This design was run with modified .lib files in place of the original ASAP7 PDK's. Gate delays, capacitances and power were changed (see the excerpt below), so these are not the results of the original ASAP7. The PDK's .lef, .gds and wire RC files are unchanged.

$ cat src/rtl/csr_pkg.sv
// ----------------------------------------------------------------------------
// csr_pkg
// Shared types and constants for the CSR access path.
//   csr_write_func   : funct3[1:0] write operation (RW / RS / RC, 00 = none)
//   csr_input_sel    : funct3[2] operand select (register value or zimm)
//   csr_funct3_t     : {input_select, write_func}
//   csr_addr_t       : {access[11:10], priv[9:8], addr[7:0]}
//   csr_acc_state_t  : sequencing states of csr_access_unit
//   EXC_ILLEGAL_INSTR: mcause code for illegal-instruction
// Helper functions decode the read/write enables and the static checks.
// ----------------------------------------------------------------------------
package csr_pkg;

    localparam int CSR_XLEN          = 32;
    localparam int EXC_ILLEGAL_INSTR = 2;

    // Top two address bits equal to 11 mark a read-only CSR.
    localparam logic [1:0] CSR_ACCESS_RO = 2'b11;

    typedef enum logic [1:0] {
        CSR_WF_NONE = 2'b00,
        CSR_WF_RW   = 2'b01,
        CSR_WF_RS   = 2'b10,
        CSR_WF_RC   = 2'b11
    } csr_write_func;

    typedef enum logic {
        CSR_SEL_REG = 1'b0,
        CSR_SEL_IMM = 1'b1
    } csr_input_sel;

    typedef struct packed {
        csr_input_sel  input_select;
        csr_write_func write_func;
    } csr_funct3_t;

    typedef struct packed {
        logic [1:0] access;
        logic [1:0] priv;
        logic [7:0] addr;
    } csr_addr_t;

    typedef enum logic [1:0] {
        IDLE  = 2'b00,
        READ  = 2'b01,
        WRITE = 2'b10,
        RESP  = 2'b11
    } csr_acc_state_t;

    // CSRRW with rd==x0 must not read (no side effects of the read);
    // set/clear always read.
    function automatic logic csr_read_enable(input csr_write_func func,
                                             input logic [4:0]    rd_idx);
        return (func == CSR_WF_RW) ? (rd_idx != 5'd0) : 1'b1;
    endfunction

    // Set/clear with rs1==x0 (or zimm==0) are pure reads.
    function automatic logic csr_write_enable(input csr_write_func func,
                                              input logic [4:0]    rs1_idx);
        return (func == CSR_WF_RW) ? 1'b1 : (rs1_idx != 5'd0);
    endfunction

    // Checks that need nothing from the CSR file and can be decided at accept.
    function automatic logic csr_static_illegal(input csr_write_func func,
                                                input logic          write_en,
                                                input logic [1:0]    access,
                                                input logic [1:0]    csr_priv,
                                                input logic [1:0]    hart_priv);
        return (func == CSR_WF_NONE)
            || (hart_priv < csr_priv)
            || ((access == CSR_ACCESS_RO) && write_en);
    endfunction

endpackage

$ cat src/rtl/csr_rmw_alu.sv
// ----------------------------------------------------------------------------
// csr_rmw_alu
// Combinational read-modify-write: computes the new CSR value.
//   write_func_i : RW / RS / RC
//   old_i        : value read from the CSR file (unused for RW)
//   operand_i    : rs1 value or zero-extended zimm
//   new_o        : value to write back
// ----------------------------------------------------------------------------
module csr_rmw_alu
    import csr_pkg::*;
#(
    parameter int XLEN = CSR_XLEN
) (
    input  csr_write_func    write_func_i,
    input  logic [XLEN-1:0]  old_i,
    input  logic [XLEN-1:0]  operand_i,
    output logic [XLEN-1:0]  new_o
);

    always_comb begin
        new_o = '0;
        unique case (write_func_i)
            CSR_WF_RW: new_o = operand_i;
            CSR_WF_RS: new_o = old_i | operand_i;
            CSR_WF_RC: new_o = old_i & ~operand_i;
            default:   new_o = '0;
        endcase
    end

endmodule

$ cat src/rtl/csr_access_unit.sv
// ----------------------------------------------------------------------------
// csr_access_unit
// Sequences one decoded CSRRW/RS/RC[I] instruction at a time between decode
// and the CSR register file: static legality checks, CSR read, CSR write,
// then a result (old value) or illegal-instruction exception to writeback.
//
// Ports
//   clk_i, rst_ni        : clock, asynchronous active-low reset
//   in_*                 : decoded instruction from decode (valid/ready)
//   csr_addr_o           : CSR file address, stable from READ through WRITE
//   csr_rd_en_o          : 1-cycle read strobe (READ state)
//   csr_rdata_i          : read data, same cycle as csr_rd_en_o
//   csr_rd_illegal_i     : address unimplemented, sampled with csr_rd_en_o
//   csr_wr_en_o          : 1-cycle write strobe (WRITE state)
//   csr_wdata_o          : new CSR value
//   wb_*                 : result to writeback (valid/ready)
//   instr_retired_o      : 1-cycle pulse after a non-exception wb handshake
//   dbg_state_o          : current sequencing state
//
// Handshakes (both in_* and wb_*): a transfer happens on a rising clock edge
// where valid and ready are both high. A producer holding valid keeps its
// payload stable until that edge; ready may be high without valid.
//
// All strobes and wb_* outputs decode registered state only; in_ready_o is
// the single output with no register stage beyond state_q.
// ----------------------------------------------------------------------------
module csr_access_unit
    import csr_pkg::*;
#(
    parameter int XLEN        = CSR_XLEN,
    parameter int EXC_ILLEGAL = EXC_ILLEGAL_INSTR
) (
    input  logic              clk_i,
    input  logic              rst_ni,

    input  logic              in_valid_i,
    output logic              in_ready_o,
    input  logic [2:0]        in_funct3_i,
    input  logic [11:0]       in_csr_addr_i,
    input  logic [4:0]        in_rs1_idx_i,
    input  logic [XLEN-1:0]   in_rs1_value_i,
    input  logic [4:0]        in_rd_idx_i,
    input  logic [1:0]        in_priv_mode_i,

    output logic [11:0]       csr_addr_o,
    output logic              csr_rd_en_o,
    input  logic [XLEN-1:0]   csr_rdata_i,
    input  logic              csr_rd_illegal_i,
    output logic              csr_wr_en_o,
    output logic [XLEN-1:0]   csr_wdata_o,

    output logic              wb_valid_o,
    input  logic              wb_ready_i,
    output logic [4:0]        wb_rd_idx_o,
    output logic [XLEN-1:0]   wb_data_o,
    output logic              wb_exc_o,
    output logic [XLEN-1:0]   wb_exc_cause_o,
    output logic              instr_retired_o,

    output csr_acc_state_t    dbg_state_o
);

    // ------------------------------------------------------------------
    // Decode of the presented instruction (only used on accept)
    // ------------------------------------------------------------------
    csr_funct3_t       in_f3;
    csr_addr_t         in_addr;
    logic [XLEN-1:0]   in_operand;
    logic              in_re;
    logic              in_we;
    logic              in_illegal;

    assign in_f3   = in_funct3_i;
    assign in_addr = in_csr_addr_i;

    assign in_operand = (in_f3.input_select == CSR_SEL_IMM)
                      ? {{(XLEN-5){1'b0}}, in_rs1_idx_i}
                      : in_rs1_value_i;

    assign in_re      = csr_read_enable(in_f3.write_func, in_rd_idx_i);
    assign in_we      = csr_write_enable(in_f3.write_func, in_rs1_idx_i);
    assign in_illegal = csr_static_illegal(in_f3.write_func, in_we,
                                           in_addr.access, in_addr.priv,
                                           in_priv_mode_i);

    // ------------------------------------------------------------------
    // State and latched instruction
    // ------------------------------------------------------------------
    csr_acc_state_t    state_q,   state_d;
    csr_write_func     func_q,    func_d;
    logic [XLEN-1:0]   operand_q, operand_d;
    csr_addr_t         addr_q,    addr_d;
    logic [4:0]        rd_q,      rd_d;
    logic              re_q,      re_d;
    logic              we_q,      we_d;
    logic [XLEN-1:0]   old_q,     old_d;
    logic              exc_q,     exc_d;
    logic              retired_q, retired_d;

    logic [XLEN-1:0]   new_value;

    always_ff @(posedge clk_i or negedge rst_ni) begin
        if (!rst_ni) begin
            state_q   <= IDLE;
            func_q    <= CSR_WF_NONE;
            operand_q <= '0;
            addr_q    <= '0;
            rd_q      <= '0;
            re_q      <= 1'b0;
            we_q      <= 1'b0;
            old_q     <= '0;
            exc_q     <= 1'b0;
            retired_q <= 1'b0;
        end else begin
            state_q   <= state_d;
            func_q    <= func_d;
            operand_q <= operand_d;
            addr_q    <= addr_d;
            rd_q      <= rd_d;
            re_q      <= re_d;
            we_q      <= we_d;
            old_q     <= old_d;
            exc_q     <= exc_d;
            retired_q <= retired_d;
        end
    end

    always_comb begin
        state_d   = state_q;
        func_d    = func_q;
        operand_d = operand_q;
        addr_d    = addr_q;
        rd_d      = rd_q;
        re_d      = re_q;
        we_d      = we_q;
        old_d     = old_q;
        exc_d     = exc_q;
        retired_d = 1'b0;

        unique case (state_q)
            IDLE: begin
                if (in_valid_i) begin
                    func_d    = in_f3.write_func;
                    operand_d = in_operand;
                    addr_d    = in_addr;
                    rd_d      = in_rd_idx_i;
                    re_d      = in_re;
                    we_d      = in_we;
                    old_d     = '0;
                    exc_d     = in_illegal;
                    if (in_illegal) begin
                        state_d = RESP;
                    end else if (in_re) begin
                        state_d = READ;
                    end else begin
                        state_d = WRITE;
                    end
                end
            end
            READ: begin
                old_d = csr_rdata_i;
                // An unimplemented address aborts before any write is issued.
                if (csr_rd_illegal_i) begin
                    exc_d   = 1'b1;
                    state_d = RESP;
                end else if (we_q) begin
                    state_d = WRITE;
                end else begin
                    state_d = RESP;
                end
            end
            WRITE: begin
                state_d = RESP;
            end
            RESP: begin
                if (wb_ready_i) begin
                    state_d   = IDLE;
                    retired_d = !exc_q;
                end
            end
            default: begin
                state_d = IDLE;
            end
        endcase
    end

    csr_rmw_alu #(
        .XLEN (XLEN)
    ) u_rmw_alu (
        .write_func_i (func_q),
        .old_i        (old_q),
        .operand_i    (operand_q),
        .new_o        (new_value)
    );

    // ------------------------------------------------------------------
    // Outputs, all decoded from registered state
    // ------------------------------------------------------------------
    assign in_ready_o      = (state_q == IDLE);

    assign csr_addr_o      = addr_q;
    assign csr_rd_en_o     = (state_q == READ);
    assign csr_wr_en_o     = (state_q == WRITE);
    assign csr_wdata_o     = (state_q == WRITE) ? new_value : '0;

    assign wb_valid_o      = (state_q == RESP);
    assign wb_exc_o        = (state_q == RESP) && exc_q;
    assign wb_rd_idx_o     = ((state_q == RESP) && !exc_q) ? rd_q : 5'd0;
    // Old value is only reported when the CSR was actually read.
    assign wb_data_o       = ((state_q == RESP) && !exc_q && re_q) ? old_q : '0;
    assign wb_exc_cause_o  = wb_exc_o ? XLEN'(EXC_ILLEGAL) : '0;
    assign instr_retired_o = retired_q;

    assign dbg_state_o     = state_q;

endmodule
$ cat config.mk
export PLATFORM = asap7
export DESIGN_NAME = csr_access_unit
export DESIGN_NICKNAME = d
export VERILOG_FILES = /design/src/rtl/csr_pkg.sv /design/src/rtl/csr_rmw_alu.sv /design/src/rtl/csr_access_unit.sv
export SDC_FILE = /design/constraint.sdc
export NUM_CORES = 1
export LEC_CHECK = 0
export ABC_AREA = 1
export BUFFER_PORTS_ARGS = -buffer_cell BUFx2_ASAP7_75t_R
export CORE_ASPECT_RATIO = 1.5
export CORE_MARGIN = 0.5
export CORE_UTILIZATION = 30
export CORNER = WC
export CTS_BUF_LIST = BUFx8_ASAP7_75t_R BUFx16f_ASAP7_75t_R
export CTS_CLUSTER_DIAMETER = 8
export DETAILED_ROUTE_END_ITERATION = 7
export GPL_ROUTABILITY_DRIVEN = 0
export PLACE_DENSITY_LB_ADDON = 0.12
export SLEW_MARGIN = 30
export SYNTH_ARGS = -nofsm -noshare
export SYNTH_HDL_FRONTEND = slang
export SYNTH_SLANG_ARGS = --single-unit
export WC_NLDM_LIB_FILES = /design/modified/asap7sc7p5t_AO_RVT_SS_nldm_211120.lib /design/modified/asap7sc7p5t_INVBUF_RVT_SS_nldm_220122.lib /design/modified/asap7sc7p5t_OA_RVT_SS_nldm_211120.lib /design/modified/asap7sc7p5t_SIMPLE_RVT_SS_nldm_211120.lib /design/modified/asap7sc7p5t_SEQ_RVT_SS_nldm_220123.lib
$ cat constraint.sdc
# times in ps, capacitances in fF
create_clock -name clk_i -period 570 [get_ports clk_i]
set_input_delay 114 -clock clk_i [delete_from_list [all_inputs] [get_ports clk_i]]
set_output_delay 114 -clock clk_i [all_outputs]
set_load 1 [all_outputs]
$ cat asap7_excerpts/config.mk
# From asap7/config.mk (excerpt)
# A value set with ?= is a default, which the design's own settings replace.
export DONT_USE_CELLS          = *x1p*_ASAP7* *xp*_ASAP7*
export DONT_USE_CELLS          += SDF* ICG*
export PLACE_DENSITY ?= 0.60
export MIN_ROUTING_LAYER       ?= M2
export MIN_CLK_ROUTING_LAYER   ?= M4
export MAX_ROUTING_LAYER       ?= M7
$ cat asap7_excerpts/tech.lef
# From asap7/lef/asap7_tech_1x_201209.lef (excerpt)
LAYER M2
  TYPE ROUTING ;
  DIRECTION HORIZONTAL ;
  WIDTH 0.018 ;
  PITCH 0.045 0.036 ;
END M2
LAYER M3
  TYPE ROUTING ;
  DIRECTION VERTICAL ;
  PITCH 0.036 ;
  WIDTH 0.018 ;
END M3
LAYER M4
  TYPE ROUTING ;
  DIRECTION HORIZONTAL ;
  PITCH 0.048 ;
  WIDTH 0.024 ;
END M4
LAYER M5
  TYPE ROUTING ;
  DIRECTION VERTICAL ;
  PITCH 0.048 ;
  WIDTH 0.024 ;
END M5
LAYER M6
  TYPE ROUTING ;
  DIRECTION HORIZONTAL ;
  PITCH 0.064 ;
  WIDTH 0.032 ;
END M6
LAYER M7
  TYPE ROUTING ;
  DIRECTION VERTICAL ;
  PITCH 0.064 ;
  WIDTH 0.032 ;
  TYPE ROUTING ;
  DIRECTION VERTICAL ;
END M7
# From asap7/lef/asap7sc7p5t_28_R_1x_220121a.lef (excerpt)
SITE asap7sc7p5t
  CLASS CORE ;
  SIZE 0.054 BY 0.270 ;
END asap7sc7p5t
$ cat asap7_excerpts/setRC.tcl
# From asap7/setRC.tcl (excerpt)
# kohm/um and fF/um, for estimates until the routed wires are extracted.
set_layer_rc -layer M2 -resistance 4.62311E-02 -capacitance 1.84542E-01
set_layer_rc -layer M3 -resistance 3.63251E-02 -capacitance 1.53955E-01
set_layer_rc -layer M4 -resistance 2.03083E-02 -capacitance 1.89434E-01
set_layer_rc -layer M5 -resistance 1.93005E-02 -capacitance 1.71593E-01
set_layer_rc -layer M6 -resistance 1.18619E-02 -capacitance 1.76146E-01
set_layer_rc -layer M7 -resistance 1.25311E-02 -capacitance 1.47030E-01
set_wire_rc -signal -resistance 3.23151E-02 -capacitance 1.73323E-01
set_wire_rc -clock -resistance 5.13971E-02 -capacitance 1.44549E-01
$ cat asap7_excerpts/modified/cells.lib
/* modified .lib (not the original values) */
/* Excerpt of the modified library that the flow read. Cells: for some kinds of gate, the type with
   the most instances after synthesis of the first run. Some cells of the worst setup path after
   synthesis of the first run are included. Delay tables are given for some arcs of that path, cut
   to the rows and columns near its slews and loads. Further tables are examples, with their first
   few index points only. All files have the units and conditions of the first. Everything else is
   left out. */
/* /design/modified/asap7sc7p5t_AO_RVT_SS_nldm_211120.lib (modified) */
library (asap7sc7p5t_AO_RVT_SS_nldm_211120) {
  delay_model : table_lookup;
  capacitive_load_unit (1,ff);
  leakage_power_unit : "1pW";
  time_unit : "1ps";
  voltage_unit : "1V";
  nom_voltage : 0.63;
  lu_table_template (delay_template_7x7_x1) {
    variable_1 : input_net_transition;
    variable_2 : total_output_net_capacitance;
  }
  power_lut_template (power_template_7x7_x1) {
    variable_1 : input_transition_time;
    variable_2 : total_output_net_capacitance;
  }
  cell (AO21x1_ASAP7_75t_R) {
    area : 0.08748;
    leakage_power () {
      value : 2122.11;
    }
    pin (Y) {
      direction : output;
      function : "(A1 * A2) + (B)";
      timing () {
        related_pin : "A1";
        timing_sense : positive_unate;
        timing_type : combinational;
        cell_rise (delay_template_7x7_x1) {
          index_1 ("5, 10, 20");
          index_2 ("0.72, 1.44");
          values ( \
            "17.4166, 21.1227", \
            "18.3078, 22.0162", \
            "20.0317, 23.7158" \
          );
        }
      }
      internal_power () {
        related_pin : "B";
        when : "(!A1 * !A2)";
        rise_power (power_template_7x7_x1) {
          index_1 ("5, 10, 20");
          index_2 ("0.72, 1.44, 2.88");
          values ( \
            "0.107338, 0.110859, 0.11355", \
            "0.104228, 0.107886, 0.110831", \
            "0.0985118, 0.101748, 0.105412" \
          );
        }
      }
    }
    pin (A1) {
      direction : input;
      capacitance : 0.607117;
    }
    pin (A2) {
      direction : input;
      capacitance : 0.623337;
    }
    pin (B) {
      direction : input;
      capacitance : 0.624386;
    }
  }
}
/* /design/modified/asap7sc7p5t_INVBUF_RVT_SS_nldm_220122.lib (modified) */
library (asap7sc7p5t_INVBUF_RVT_SS_nldm_211120) {
  lu_table_template (delay_template_7x7_x1) {
    variable_1 : input_net_transition;
    variable_2 : total_output_net_capacitance;
  }
  power_lut_template (power_template_7x7_x1) {
    variable_1 : input_transition_time;
    variable_2 : total_output_net_capacitance;
  }
  cell (BUFx12f_ASAP7_75t_R) {
    area : 0.26244;
    pin (Y) {
      direction : output;
      function : "A";
      timing () {
        related_pin : "A";
        timing_sense : positive_unate;
        timing_type : combinational;
        cell_rise (delay_template_7x7_x1) {
          index_1 ("20, 40, 80, 160");
          index_2 ("5.76, 11.52, 23.04");
          values ( \
            "29.3688, 33.7124, 41.4383", \
            "36.5745, 40.9582, 48.6355", \
            "46.7454, 51.2597, 59.1612", \
            "60.9983, 65.8916, 74.033" \
          );
        }
      }
    }
    pin (A) {
      direction : input;
      capacitance : 2.67622;
    }
  }
  cell (BUFx2_ASAP7_75t_R) {
    area : 0.0729;
    leakage_power () {
      value : 3243.75;
    }
    pin (Y) {
      direction : output;
      function : "A";
    }
    pin (A) {
      direction : input;
      capacitance : 0.622995;
    }
  }
  cell (INVx1_ASAP7_75t_R) {
    area : 0.04374;
    leakage_power () {
      value : 968.806;
    }
    pin (Y) {
      direction : output;
      function : "!A";
      internal_power () {
        related_pin : "A";
        rise_power (power_template_7x7_x1) {
          index_1 ("5, 10, 20");
          index_2 ("0.72, 1.44");
          values ( \
            "0.142859, 0.145064", \
            "0.138775, 0.141918", \
            "0.134096, 0.136269" \
          );
        }
      }
    }
    pin (A) {
      direction : input;
      capacitance : 0.625067;
    }
  }
  cell (INVx2_ASAP7_75t_R) {
    area : 0.05832;
    pin (Y) {
      direction : output;
      function : "!A";
      timing () {
        related_pin : "A";
        timing_sense : negative_unate;
        timing_type : combinational;
        cell_fall (delay_template_7x7_x1) {
          index_1 ("80, 160");
          index_2 ("5.76, 11.52");
          values ( \
            "33.7791, 47.4568", \
            "46.2269, 65.6357" \
          );
        }
      }
    }
    pin (A) {
      direction : input;
      capacitance : 1.19811;
    }
  }
  cell (INVx4_ASAP7_75t_R) {
    area : 0.08748;
    pin (Y) {
      direction : output;
      function : "!A";
      timing () {
        related_pin : "A";
        timing_sense : negative_unate;
        timing_type : combinational;
        cell_fall (delay_template_7x7_x1) {
          index_1 ("20, 40");
          index_2 ("2.88, 5.76, 11.52, 23.04");
          values ( \
            "9.94383, 13.1591, 18.7503, 29.7185", \
            "13.3992, 17.9295, 24.6814, 35.6061" \
          );
        }
      }
    }
    pin (A) {
      direction : input;
      capacitance : 2.34462;
    }
  }
}
/* /design/modified/asap7sc7p5t_OA_RVT_SS_nldm_211120.lib (modified) */
library (asap7sc7p5t_OA_RVT_SS_nldm_211120) {
  lu_table_template (delay_template_7x7_x1) {
    variable_1 : input_net_transition;
    variable_2 : total_output_net_capacitance;
  }
  cell (OAI21x1_ASAP7_75t_R) {
    area : 0.11664;
    leakage_power () {
      value : 3207.47;
    }
    pin (Y) {
      direction : output;
      function : "(!A1 * !A2) + (!B)";
      timing () {
        related_pin : "A1";
        timing_sense : negative_unate;
        timing_type : combinational;
        cell_rise (delay_template_7x7_x1) {
          index_1 ("5, 10, 20");
          index_2 ("0.72, 1.44, 2.88");
          values ( \
            "14.8099, 19.3925, 28.4172", \
            "16.1924, 20.7534, 29.8429", \
            "19.1574, 23.7298, 32.836" \
          );
        }
      }
    }
    pin (A1) {
      direction : input;
      capacitance : 1.02824;
    }
    pin (A2) {
      direction : input;
      capacitance : 0.874367;
    }
    pin (B) {
      direction : input;
      capacitance : 1.16756;
    }
  }
}
/* /design/modified/asap7sc7p5t_SIMPLE_RVT_SS_nldm_211120.lib (modified) */
library (asap7sc7p5t_SIMPLE_RVT_SS_nldm_211120) {
  lu_table_template (delay_template_7x7_x1) {
    variable_1 : input_net_transition;
    variable_2 : total_output_net_capacitance;
  }
  cell (AND3x1_ASAP7_75t_R) {
    area : 0.08748;
    leakage_power () {
      value : 3935.36;
    }
    pin (Y) {
      direction : output;
      function : "(A * B * C)";
      timing () {
        related_pin : "A";
        timing_sense : positive_unate;
        timing_type : combinational;
        cell_rise (delay_template_7x7_x1) {
          index_1 ("5, 10");
          index_2 ("0.72, 1.44, 2.88");
          values ( \
            "29.774, 35.1903, 44.5868", \
            "30.8978, 36.2822, 45.7056" \
          );
        }
      }
    }
    pin (A) {
      direction : input;
      capacitance : 0.587075;
    }
    pin (B) {
      direction : input;
      capacitance : 0.546912;
    }
    pin (C) {
      direction : input;
      capacitance : 0.546067;
    }
  }
  cell (NAND2x1_ASAP7_75t_R) {
    area : 0.08748;
    leakage_power () {
      value : 1693.03;
    }
    pin (Y) {
      direction : output;
      function : "(!A) + (!B)";
    }
    pin (A) {
      direction : input;
      capacitance : 0.897152;
    }
    pin (B) {
      direction : input;
      capacitance : 0.896711;
    }
  }
  cell (NAND2x2_ASAP7_75t_R) {
    area : 0.1458;
    pin (Y) {
      direction : output;
      function : "(!A) + (!B)";
      timing () {
        related_pin : "B";
        timing_sense : negative_unate;
        timing_type : combinational;
        cell_rise (delay_template_7x7_x1) {
          index_1 ("10, 20, 40, 80");
          index_2 ("1.44, 2.88, 5.76, 11.52");
          values ( \
            "9.96296, 13.4315, 19.9966, 33.0474", \
            "12.3945, 15.7472, 22.467, 35.5505", \
            "16.2882, 20.7042, 27.6394, 40.6489", \
            "21.7209, 27.6512, 36.9924, 51.1525" \
          );
        }
      }
    }
    pin (A) {
      direction : input;
      capacitance : 1.73748;
    }
    pin (B) {
      direction : input;
      capacitance : 1.85362;
    }
  }
  cell (NOR2x1_ASAP7_75t_R) {
    area : 0.08748;
    leakage_power () {
      value : 3002.62;
    }
    pin (Y) {
      direction : output;
      function : "(!A * !B)";
      timing () {
        related_pin : "B";
        timing_sense : negative_unate;
        timing_type : combinational;
        cell_fall (delay_template_7x7_x1) {
          index_1 ("10, 20, 40, 80");
          index_2 ("0.72, 1.44");
          values ( \
            "9.60701, 12.6308", \
            "12.522, 15.6176", \
            "16.6841, 20.8994", \
            "22.5941, 28.5288" \
          );
        }
      }
    }
    pin (A) {
      direction : input;
      capacitance : 1.26928;
    }
    pin (B) {
      direction : input;
      capacitance : 1.29013;
    }
  }
  cell (OR3x1_ASAP7_75t_R) {
    area : 0.08748;
    leakage_power () {
      value : 3412.94;
    }
    pin (Y) {
      direction : output;
      function : "(A) + (B) + (C)";
      timing () {
        related_pin : "A";
        timing_sense : positive_unate;
        timing_type : combinational;
        cell_rise (delay_template_7x7_x1) {
          index_1 ("5, 10");
          index_2 ("0.72, 1.44");
          values ( \
            "15.4006, 19.3022", \
            "16.7968, 20.7175" \
          );
        }
      }
    }
    pin (A) {
      direction : input;
      capacitance : 0.648031;
    }
    pin (B) {
      direction : input;
      capacitance : 0.602866;
    }
    pin (C) {
      direction : input;
      capacitance : 0.60348;
    }
  }
  cell (TIEHIx1_ASAP7_75t_R) {
    area : 0.04374;
    leakage_power () {
      value : 1.8282;
    }
    pin (H) {
      direction : output;
      function : "1";
    }
  }
  cell (XOR2x2_ASAP7_75t_R) {
    area : 0.16038;
    leakage_power () {
      value : 4772.72;
    }
    pin (Y) {
      direction : output;
      function : "(A * !B) + (!A * B)";
      timing () {
        related_pin : "A";
        timing_sense : positive_unate;
        timing_type : combinational;
        when : "!B";
        cell_rise (delay_template_7x7_x1) {
          index_1 ("5, 10");
          index_2 ("1.44, 2.88, 5.76");
          values ( \
            "20.4099, 24.1823, 30.6822", \
            "21.3098, 25.0742, 31.5695" \
          );
        }
      }
    }
    pin (A) {
      direction : input;
      capacitance : 0.8642;
    }
    pin (B) {
      direction : input;
      capacitance : 0.919179;
    }
  }
}
/* /design/modified/asap7sc7p5t_SEQ_RVT_SS_nldm_220123.lib (modified) */
library (asap7sc7p5t_SEQ_RVT_SS_nldm_220123) {
  lu_table_template (delay_template_7x7) {
    variable_1 : input_net_transition;
    variable_2 : total_output_net_capacitance;
  }
  power_lut_template (passive_power_template_7x1) {
    variable_1 : input_transition_time;
  }
  cell (DFFASRHQNx1_ASAP7_75t_R) {
    area : 0.37908;
    leakage_power () {
      value : 10371.4;
    }
    pin (QN) {
      direction : output;
      function : "IQN";
      timing () {
        related_pin : "CLK";
        timing_sense : non_unate;
        timing_type : rising_edge;
        cell_rise (delay_template_7x7) {
          index_1 ("5, 10");
          index_2 ("1.44, 2.88, 5.76, 11.52");
          values ( \
            "79.3648, 92.1732, 113.372, 150.225", \
            "81.1287, 93.9333, 115.131, 151.988" \
          );
        }
      }
    }
    pin (CLK) {
      direction : input;
      capacitance : 0.47304;
      internal_power () {
        when : "(!D * !RESETN * !SETN * !QN)";
        rise_power (passive_power_template_7x1) {
          index_1 ("5, 10, 20");
          values ( \
            "0.23774, 0.23598, 0.233191" \
          );
        }
      }
    }
    pin (D) {
      direction : input;
      capacitance : 0.575314;
    }
    pin (RESETN) {
      direction : input;
      capacitance : 0.767387;
    }
    pin (SETN) {
      direction : input;
      capacitance : 1.11879;
    }
    ff (IQN,IQNN) {
      clear : "!SETN";
      clocked_on : "CLK";
      next_state : "!D";
      preset : "!RESETN";
    }
  }
}
Results with the modified .lib:
* Cells and area after synthesis of the first run, for the excerpt's cell types
Cells by type:
- INVx1 | number 104, total area 4.549 µm²
- DFFASRHQNx1 | number 89, total area 33.738 µm²
- AO21x1 | number 59, total area 5.161 µm²
- BUFx2 | number 53, total area 3.864 µm²
- NAND2x1 | number 51, total area 4.461 µm²
- NOR2x1 | number 43, total area 3.762 µm²
- OR3x1 | number 33, total area 2.887 µm²
- AND3x1 | number 27, total area 2.362 µm²
- NAND2x2 | number 5, total area 0.729 µm²
- BUFx12f | number 4, total area 1.050 µm²
- OAI21x1 | number 3, total area 0.350 µm²
- INVx2 | number 3, total area 0.175 µm²
- INVx4 | number 2, total area 0.175 µm²
- XOR2x2 | number 1, total area 0.160 µm²
- TIEHIx1 | number 1, total area 0.044 µm²
- types not in the excerpt (12) | number 114, total area 12.451 µm²
- total | number 592, total area 75.918 µm²

* Cell delays on the worst setup path before layout of the first run
OpenSTA, ideal clock, no wires.
Start of the path: kind flip-flop to output port, launch clock arrival 0.0 ps
Arcs:
- DFFASRHQNx1 | timing arc CLK to QN, transitions rise to rise, slew at the input 0.0 ps, fanout 4, output load 4.88 fF, cell delay 105.1 ps
- INVx2 | timing arc A to Y, transitions rise to fall, slew at the input 84.6 ps, fanout 9, output load 7.23 fF, cell delay 38.1 ps
- NAND2x2 | timing arc B to Y, transitions fall to rise, slew at the input 41.9 ps, fanout 4, output load 5.46 fF, cell delay 27.3 ps
- INVx4 | timing arc A to Y, transitions rise to fall, slew at the input 34.8 ps, fanout 2, output load 2.85 fF, cell delay 12.5 ps
- NAND2x2 | timing arc B to Y, transitions fall to rise, slew at the input 12.4 ps, fanout 1, output load 2.34 fF, cell delay 12.7 ps
- INVx4 | timing arc A to Y, transitions rise to fall, slew at the input 28.7 ps, fanout 7, output load 7.23 fF, cell delay 16.8 ps
- NAND2x2 | timing arc B to Y, transitions fall to rise, slew at the input 18.8 ps, fanout 5, output load 10.61 fF, cell delay 33.2 ps
- BUFx12f | timing arc A to Y, transitions rise to rise, slew at the input 60.2 ps, fanout 10, output load 15.52 fF, cell delay 48.9 ps
- NOR2x1 | timing arc B to Y, transitions rise to fall, slew at the input 30.3 ps, fanout 1, output load 1.00 fF, cell delay 16.1 ps
At the end point: arrival time 310.6 ps, data required time 456.0 ps, slack 145.4 ps

Results with the modified .lib:
==> results of run 1 <==
[final timing paths]
path | start | end | slack (ps) | cells past startpoint
max | dbg_state_o[1]$_DFFE_PN0P_ | csr_wdata_o[8] | 1 | 6
min | in_csr_addr_i[2] | csr_addr_o[2]$_DFFE_PN0P_ | 44 | 2
max reg2reg | dbg_state_o[1]$_DFFE_PN0P_ | csr_addr_o[3]$_DFFE_PN0P_ | 131 | 7
min reg2reg | rd_q[3]$_DFFE_PN0P_ | rd_q[3]$_DFFE_PN0P_ | 88 | 2
max in group asynchronous | rst_ni | operand_q[23]$_DFFE_PN0P_ | 420 | 3
min in group asynchronous | rst_ni | old_q[18]$_DFFE_PN0P_ | 53 | 2
[cell usage after synthesis]
master	n	area share
INVx2	3	0.0023
NAND3x1	4	0.0085
AND3x1	27	0.031
OR3x1	33	0.038
NOR2x2	2	0.0038
NOR2x1	43	0.050
TIEHIx1	1	0.00058
NOR3x1	1	0.0021
INVx4	2	0.0023
BUFx3	10	0.012
BUFx2	53	0.051
TIELOx1	1	0.00058
INVx1	104	0.060
INVx3	1	0.00096
AOI21x1	34	0.052
INVx8	1	0.0019
DFFASRHQNx1	89	0.44
AO21x1	59	0.068
AND2x2	24	0.028
BUFx4f	1	0.0015
XOR2x2	1	0.0021
NAND2x1	51	0.059
OAI21x1	3	0.0046
BUFx12f	4	0.014
OA21x2	3	0.0040
NAND2x2	5	0.0096
AO32x1	32	0.049
[per-layer routing]
metal  GRT usage  vias to the layer above  share of wire
M7             0                        -              0
M6             0                        0              0
M5        0.0370                        0          0.062
M4        0.0239                      133          0.071
M3         0.183                      323           0.51
M2         0.174                     3188           0.35
M1             -                     2306              -
[state kept, by name, indices dropped and copies added (netlist names)]
signal and cells:
old_q 32, operand_q 32, dbg_state_o 2, instr_retired_o 1, we_q 1, re_q 1
func_q 2, csr_addr_o 12, exc_q 1, rd_q 5
[metrics by stage]
stage | worst slack [ps] | util | cell area, um^2 | power (uW) | TNS [ps]
3_5_place_dp | 29.7 | 0.379 | 95.1 | 717 | 0
3_3_place_gp | 33.0 | 0.378 | 94.9 | 713 | 0
2_1_floorplan | 145 | - | 81.1 | 637 | 0
5_1_grt | -20.8 | 0.403 | 101 | 861 | -766
4_1_cts | -7.06 | 0.395 | 99.1 | 826 | -87.5
6_report | 1.02 | 0.403 | 101 | 826 | 0
[power by group through the flow]
stage	logic [uW]	clock network, uW	registers, uW
2_1_floorplan	342	0	295
3_3_place_gp	415	0	299
3_5_place_dp	417	0	299
4_1_cts	429	102	295
5_1_grt	453	107	301
6_report	429	99.9	297
[worst register-to-register path, stage delays in order, from the launching register on]
cell and delay [ps]:
DFFASRHQNx1 106, BUFx10 72, NAND2x2 29, INVx3 16, NAND2x2 15, BUFx3 98
AND2x2 60, AO21x1 18
[layout make-up]
type	count	area, um^2
tap	144	4.20
inverter	111	5.12
clock buffer	11	1.92
timing repair buffer	223	18.9
sequential	89	33.7
tie	120	5.25
multi-input combinational	322	31.7
fill	1438	150
clock inverter	5	0.262
[cells in the final DEF, fill, tap and decap left out]
cell         netlist  layout
INVx2              3       6
NOR2x2             2      12
INVx4              2       2
AND3x1            27      27
AOI21x1           34      34
BUFx6f             0       9
INVx8              1       1
AO32x1            32      32
BUFx12f            4       5
TIELOx1            1      31
BUFx4              0       1
NAND3x1            4       4
NOR2x1            43      33
BUFx8              0      11
BUFx4f             1       1
OA21x2             3       3
INVx1            104     106
DFFASRHQNx1       89      89
BUFx3             10      31
BUFx2             53     172
NAND2x2            5       5
OAI21x1            3       3
BUFx16f            0       1
AO21x1            59      59
BUFx10             0       1
NAND2x1           51      51
AND2x2            24      24
XOR2x2             1       1
NOR3x1             1       1
OR3x1             33      33
TIEHIx1            1      89
BUFx5              0       2
INVx3              1       1
[repair_timing]
| action | 4_1_cts | 5_1_grt |
|---|---|---|
| setup endpoints to repair | 55 | 54 |
| gates resized for setup | 20 | 34 |
| pin swaps | 1 | 1 |
| setup buffers | 11 | 2 |
| cloned | 1 | 0 |
[cells by family (layout without fill, tap and decap cells)]
kind of cell / count (synthesis) / count (layout) / share of synthesized area
buffers and inverters: 179 / 350 / 0.145
other: 2 / 120 / 0.00115
AND/OR/NAND/NOR: 190 / 190 / 0.229
AO/OA/AOI/OAI: 131 / 131 / 0.178
XOR/XNOR: 1 / 1 / 0.00211
flip-flops: 89 / 89 / 0.444
==> reports/results.ini, run 1 <==
[power_and_ir_drop]
power.leakage_uw=2.04
power_frac_seq=0.360
vdd_drop_max_v=0.00234
cell_internal_pwr_uw=493
switchingPower_uw=331
combPwrFrac=0.519
switching_share=0.401
clockPowerShare=0.121
powerDensity_mw_per_mm2=8180

[critical_path]
critPathMaxStageDelay_ps=99
end_kind=output port
crit_required_ps=456
arrival_ps=455
critPathLaunchType=register
crit_slowest_cell=DFFASRHQNx1
path_class=reg -> out
cp_num_buf_inv=4
path_cells=BUFx10, NOR2x1, INVx2, BUFx6f, AOI21x1, BUFx2
crit_family=buffers and inverters
crit_fanout=35

[timing]
rsz0062_at_grt=yes
slew_headroom=0.415
fin_crit_ps=569
fmax_mhz=1760
final-hold-violation-count=0
clock_skew_ps=5.48
timing.final.crit_share=0.998
max_slew.worst_pin.slew_ps=187
setup_violations=0
whs_ps=43.5
drv_slew=0

[clocking]
htree_levels=3
cts_tree=built
cts_root_buf=BUFx8
hold_buffers=0
clk_latency_ps=91
cts_made_buffers=9
clock_path_buffers=2
clock-sinks=89
clkTransAtPathRegs_ps=30

[synthesis]
post_synth.cell_area_avg_um2=0.128
yosysSeqAreaShare=0.444
ys_types=27
yosys_warnings=1
synth_area_um2=75.9
ys_ff_latch=89
synthCells=592

[die]
initial_core_util=0.303
die_area_um2=287
die_x_um=14.0
rows=72
coreArea_um2=251
ios=217
die_h_um=20.5

[final_layout]
diodes=0
drive_above_1_share=0.328
nNetsFinal=972
syn_to_final_growth_pct=33.0
stdcell_count=1025

[placement]
dpl.cell_count=993
dp_hpwl_um=1460
portBuffers=185

[routing]
drtPass1Iterations=4
ant_nets=0
m2Wirelength_um=697
wl_per_cell_um=1.93
drtIter0Drc=76
wl_um=1980
viasPerCell=5.80
drc=0
wl_m3_um=1020
m4_length_um=140
num_vias=5950

[status]
status=complete, no violations

[grt]
grt_pass1_vias=5816
track_usage=0.0858
grt_pass1_wl_um=3010
grt_overflow=0
grt_max_degree=50

[flow_run]
max_cap_violations=0

[min_path]
min_path_type=in -> reg

No activity file was read; power rests on OpenSTA's default activity.
==> inputs of run 2 (changes only) <==
- RECOVER_POWER: unset -> 50
Results with the modified .lib:
==> reports/results.ini, run 2 (same netlist as run 1, synthesis figures left out) <==
[timing]
rsz0062_at_grt=yes
fin_tns_setup_ps=0  ; unchanged
max_slew.worst_pin.slew_ps=285  ; +97.9 ps
clock_skew_ps=5.49  ; +0.00778 ps
final-hold-violation-count=0  ; unchanged
slew_headroom=0.109  ; -0.306
fin_crit_ps=570  ; +0.815 ps
fmax_mhz=1760  ; -0.14%
setup_violations=0  ; unchanged
timing.final.crit_share=1.00  ; +0.00143
drv_slew=0  ; unchanged
fin_ws_ps=0.209  ; -0.815 ps
whs_ps=43.6  ; +0.0661 ps

[critical_path]
crit_required_ps=456  ; about the same
crit_family=buffers and inverters
crit_slowest_cell=DFFASRHQNx1
path_class=reg -> out
path_cells=BUFx10, NOR2x1, INVx2, BUFx6f, AOI21x1, BUFx2
end_kind=output port
crit_fanout=35  ; unchanged
cp_num_buf_inv=4  ; unchanged
arrival_ps=456  ; about the same
critPathMaxStageDelay_ps=99  ; about the same
critPathLaunchType=register

[clocking]
clkTransAtPathRegs_ps=30  ; about the same
clock_path_buffers=2  ; unchanged
cts_tree=built
clock-sinks=89  ; unchanged
hold_buffers=0  ; unchanged
clk_latency_ps=91  ; about the same
htree_levels=3  ; unchanged
cts_made_buffers=9  ; unchanged
cts_root_buf=BUFx8

[routing]
drc=0  ; unchanged
num_vias=5991  ; +0.69%
ant_nets=0  ; unchanged
viasPerCell=5.84  ; +0.69%
wl_um=1980  ; +0.15%
wl_per_cell_um=1.93  ; +0.15%
drtIter0Drc=65  ; -14%
drtPass1Iterations=4  ; unchanged

[final_layout]
drive_above_1_share=0.328  ; unchanged
syn_to_final_growth_pct=32.3
utilization=0.400  ; -0.00209
nFillCells=1439  ; +0.070%
final_common_cell=BUFx2
layout_common_cells=BUFx2 (175), INVx1 (106), DFFASRHQNx1 (89), TIEHIx1 (89), AO21x1 (59)
nNetsFinal=972  ; unchanged
diodes=0  ; unchanged

[die]
die_area_um2=287  ; unchanged
initial_core_util=0.303  ; unchanged
die_x_um=14.0  ; unchanged
coreArea_um2=251  ; unchanged
die_h_um=20.5  ; unchanged
ios=217  ; unchanged
rows=72  ; unchanged

[power_and_ir_drop]
switchingPower_uw=331  ; about the same
powerDensity_mw_per_mm2=8210  ; +0.45%
vdd_drop_max_v=0.00235  ; +0.17%
cell_internal_pwr_uw=492  ; -0.13%
clockPowerShare=0.121  ; about the same
combPwrFrac=0.519  ; about the same
switching_share=0.401  ; about the same
power_frac_seq=0.360  ; about the same
power.leakage_uw=2.02  ; -1.1%

[placement]
portBuffers=185  ; unchanged
pre_cts_slack_ps=29.7  ; unchanged
dp_hpwl_um=1460  ; unchanged

[status]
status=complete, no violations

[flow_run]
max_cap_violations=0  ; unchanged

[grt]
grt_pass1_vias=5816  ; unchanged
grt_max_degree=50  ; unchanged
track_usage=0.0858  ; unchanged
grt_overflow=0  ; unchanged
grt_pass1_wl_um=3010  ; unchanged

[min_path]
min_path_type=in -> reg

[run 2: cell count changes in the layout (fill, tap and decap cells not counted)]
cell / previous run / this run
BUFx12f: 5 / 4
BUFx4: 1 / 2
BUFx16f: 1 / 0
BUFx5: 2 / 1
BUFx6f: 9 / 8
BUFx2: 172 / 175
[run 2: through the flow]
stage	instance area, um^2	power (uW)	instances
floorplan	81.1	637	710
global placement	94.9	713	990
detailed placement	95.1	717	993
CTS	99.1	826	1021
global route	100	860	1025
finish	100	825	1025
[run 2: power groups by stage]
| stage | Sequential (uW) | Clock (uW) | Combinational (uW) |
|---|---|---|---|
| detailed placement | 299 | 0 | 417 |
| CTS | 295 | 102 | 429 |
| floorplan | 295 | 0 | 342 |
| global route | 302 | 107 | 452 |
| global placement | 299 | 0 | 415 |
| finish | 297 | 99.8 | 428 |
[run 2: cell type report]
class	count	area [um^2]	share of cell area
clock buffers	11	1.92	0.0192
clock inverters	5	0.262	0.00261
inverters	111	5.12	0.0509
multi-input cells	322	31.7	0.315
flip-flops and latches	89	33.7	0.336
well taps	144	4.20	0.0418
tie cells	120	5.25	0.0522
repair buffers	223	18.3	0.182
[run 2: worst register-to-register path, stage delays in order, from the launching register on]
cell and delay, ps:
DFFASRHQNx1 106, BUFx10 71, NAND2x2 29, INVx3 16, NAND2x2 15, BUFx3 97, AND2x2 61, AO21x1 18
[run 2: final timing paths]
check / from / endpoint / slack [ps] / cells past startpoint
worst max-delay path: dbg_state_o[1]$_DFFE_PN0P_ / csr_wdata_o[8] / 0.2 / 6
worst min-delay path: in_csr_addr_i[2] / csr_addr_o[2]$_DFFE_PN0P_ / 44 / 2
worst max register to register: dbg_state_o[1]$_DFFE_PN0P_ / csr_addr_o[3]$_DFFE_PN0P_ / 131 / 7
worst min register to register: rd_q[3]$_DFFE_PN0P_ / rd_q[3]$_DFFE_PN0P_ / 88 / 2
max in group asynchronous: rst_ni / rd_q[2]$_DFFE_PN0P_ / 265 / 3
min in group asynchronous: rst_ni / old_q[18]$_DFFE_PN0P_ / 98 / 2
[run 2: layer usage]
layer,GRT usage,vias up,wire length [um]
M1,-,2306,-
M2,0.174,3223,702
M3,0.183,329,1020
M4,0.0239,133,138
M5,0.0370,0,124
M6,0,0,0
M7,0,-,0
[run 2: repair_timing]
action                                  CTS  global route
gates resized for setup                  20            34
cloned                                    1             0
pin swaps                                 1             1
setup buffers                            11             2
endpoints found under the setup margin   55            54
==> inputs of run 3 (changes only) <==
- ABC_AREA: 1 -> unset
Results with the modified .lib:
==> reports/results.ini, run 3 <==
[status]
status=complete, no violations

[timing]
clock_skew_ps=5.29  ; -0.206 ps
fin_crit_ps=546  ; -24.0 ps
max_slew.worst_pin.slew_ps=296  ; +10.5 ps
fmax_mhz=1830  ; +4.4%
whs_ps=18.5  ; -25.1 ps
slew_headroom=0.0758  ; -0.0328
final-hold-violation-count=0  ; unchanged
drv_slew=0  ; unchanged
fin_tns_setup_ps=0  ; unchanged
rsz0062_at_grt=no
timing.final.crit_share=0.958  ; -0.0421
setup_violations=0  ; unchanged

[synthesis]
synth_top_area_cell=DFFASRHQNx1
yosysTopAreaCellShare=0.427  ; -0.0170
post_synth.cell_area_avg_um2=0.132  ; +3.3%
ys_ff_latch=89  ; unchanged
synth_common_cells=INVx1 (90), DFFASRHQNx1 (89), BUFx2 (60)
synth_area_um2=78.9  ; +4.0%
async_flop_share=1.00  ; unchanged
synth_area_leaders=DFFASRHQNx1 (43%), AO21x1 (6.5%), AND3x1 (6.1%), NOR2x2 (5.7%), BUFx2 (5.5%)
synth.most_common_cell=INVx1
yosysSeqAreaShare=0.427  ; -0.0170
synthCells=596  ; +0.68%
ys.flop_type=DFFASRHQNx1
ys_types=32  ; +19%
yosys_warnings=1  ; unchanged

[final_layout]
diodes=0  ; unchanged
layout_common_cells=BUFx2 (199), INVx1 (89), DFFASRHQNx1 (89), TIEHIx1 (89), AO21x1 (59)
utilization=0.387  ; -0.0137
final_common_cell=BUFx2
nNetsFinal=962  ; -1.0%
syn_to_final_growth_pct=27.2
stdcell_area_um2=100  ; about the same
drive_above_1_share=0.433  ; +0.105

[critical_path]
regToRegSetupSlack_ps=68  ; -63 ps
r2r-end=operand_q[6]$_DFFE_PN0P_
path_class=reg -> out
crit_required_ps=456  ; about the same
critPathLaunchType=register
crit_fanout=24  ; -31%
rr_startpoint=dbg_state_o[1]$_DFFE_PN0P_
crit_slowest_cell=DFFASRHQNx1
arrival_ps=432  ; -24 ps
cp_num_buf_inv=2  ; -2
crit_family=buffers and inverters
path_cells=BUFx4f, OR2x2, OA211x2, OA21x2, BUFx2
critPathMaxStageDelay_ps=102  ; +3 ps
reg2regPathDepth=5  ; -2
end_kind=output port

[routing]
drtPass1Iterations=4  ; unchanged
ant_nets=0  ; unchanged
drc=0  ; unchanged
num_vias=6331  ; +5.7%
wl_per_cell_um=2.17  ; +12%
viasPerCell=6.23  ; +6.5%
wl_um=2200  ; +11%
drtIter0Drc=147  ; +130%

[die]
die_x_um=14.2  ; +1.8%
rows=73  ; +1.4%
coreArea_um2=260  ; +3.5%
die_h_um=20.9  ; +1.9%
die_area_um2=297  ; +3.7%
initial_core_util=0.304  ; +0.00136
ios=217  ; unchanged

[grt]
grt_pass1_vias=5868  ; +0.89%
grt_overflow=0  ; unchanged
grt_pass1_wl_um=3240  ; +7.6%
track_usage=0.0906  ; +0.00483
grt_max_degree=58  ; +16%

[placement]
portBuffers=185  ; unchanged
postPlaceCellArea_um2=96.4  ; +1.4%
dp_hpwl_um=1520  ; +3.9%

[clocking]
hold_buffers=0  ; unchanged
clkTransAtPathRegs_ps=31  ; about the same
cts_made_buffers=9  ; unchanged
clock-sinks=89  ; unchanged
htree_levels=3  ; unchanged
clock_path_buffers=2  ; unchanged
clk_latency_ps=92  ; about the same
cts_root_buf=BUFx8
cts_tree=built

[flow_run]
max_cap_violations=0  ; unchanged

[power_and_ir_drop]
power.leakage_uw=2.19  ; +8.3%
vdd_drop_max_v=0.00174  ; -26%
powerDensity_mw_per_mm2=8720  ; +6.1%

[min_path]
min_path_type=in -> async

## run 3: cell count changes in the layout (fill, tap and decap cells not counted), sizes merged, moves of 14 or more
cell / delta
OR3: -24
OR2: +15
NAND2: -46
INV: -21
OA21: +35
AND3: +29
AND2: +14
OA211: +19
AOI21: -29
## run 3: kinds of logic (layout without fill, tap and decap cells)
logic type,count (synthesis),in the layout,share of synthesized area
AO/OA/AOI/OAI,157,157,0.204
buffers and inverters,164,320,0.133
AND/OR/NAND/NOR,183,184,0.232
flip-flops,89,89,0.427
other,2,120,0.00111
XOR/XNOR,1,1,0.00203
## run 3: layout make-up
| cell class | count | area [um^2] |
|---|---|---|
| Tap cell | 146 | 4.26 |
| Tie cell | 120 | 5.25 |
| Multi-Input combinational cell | 342 | 34.7 |
| Timing Repair Buffer | 212 | 15.9 |
| Sequential cell | 89 | 33.7 |
| Fill cell | 1427 | 159 |
| Clock inverter | 3 | 0.160 |
| Inverter | 92 | 4.10 |
| Clock buffer | 13 | 2.27 |
## run 3: worst register-to-register path, stage delays in order, from the launching register on
cell and delay (ps):
DFFASRHQNx1 127, BUFx2 93, AND2x2 65, NAND2x2 76, BUFx2 87, AO21x1 26
## run 3: worst max path at each step
stage	cells past startpoint	slack [ps]	end	startpoint
finish	5	24	csr_wdata_o[17]	func_q[0]$_DFFE_PN0P_
global route	5	7	csr_wdata_o[19]	func_q[0]$_DFFE_PN0P_
CTS	5	7	wb_data_o[5]	dbg_state_o[1]$_DFFE_PN0P_
detailed placement	5	62	wb_data_o[5]	dbg_state_o[1]$_DFFE_PN0P_
global placement	5	70	wb_data_o[2]	dbg_state_o[1]$_DFFE_PN0P_
floorplan	6	145	csr_wdata_o[12]	dbg_state_o[1]$_DFFE_PN0P_
## run 3: stage by stage
step,total power (uW),instances,setup slack (ps)
CTS,874,1000,6.77
floorplan,686,714,145
finish,875,1017,24.2
detailed placement,764,983,62.2
global route,912,1017,7.06
global placement,764,983,70.2
## run 3: per-layer routing
metal | vias to the layer above | global-route usage | wire length (um)
M7 | - | 0 | 0
M6 | 0 | 0 | 0
M5 | 0 | 0.0306 | 96
M4 | 129 | 0.0276 | 172
M3 | 377 | 0.192 | 1130
M2 | 3462 | 0.191 | 800
M1 | 2363 | - | -
## run 3: what timing repair did
| action | in CTS | in global routing |
|---|---|---|
| setup endpoints to repair | 59 | 38 |
| gates cloned | 1 | 0 |
| pin swaps | 1 | 1 |
| resized for setup | 4 | 4 |
| setup buffers | 0 | 15 |
## run 3: power by group
part           internal, uW  leakage (uW)  total [uW]  switching [uW]
logic                   223          1.59         448             224
clock network          53.8        0.0762         109            54.6
registers               258         0.517         318            59.9
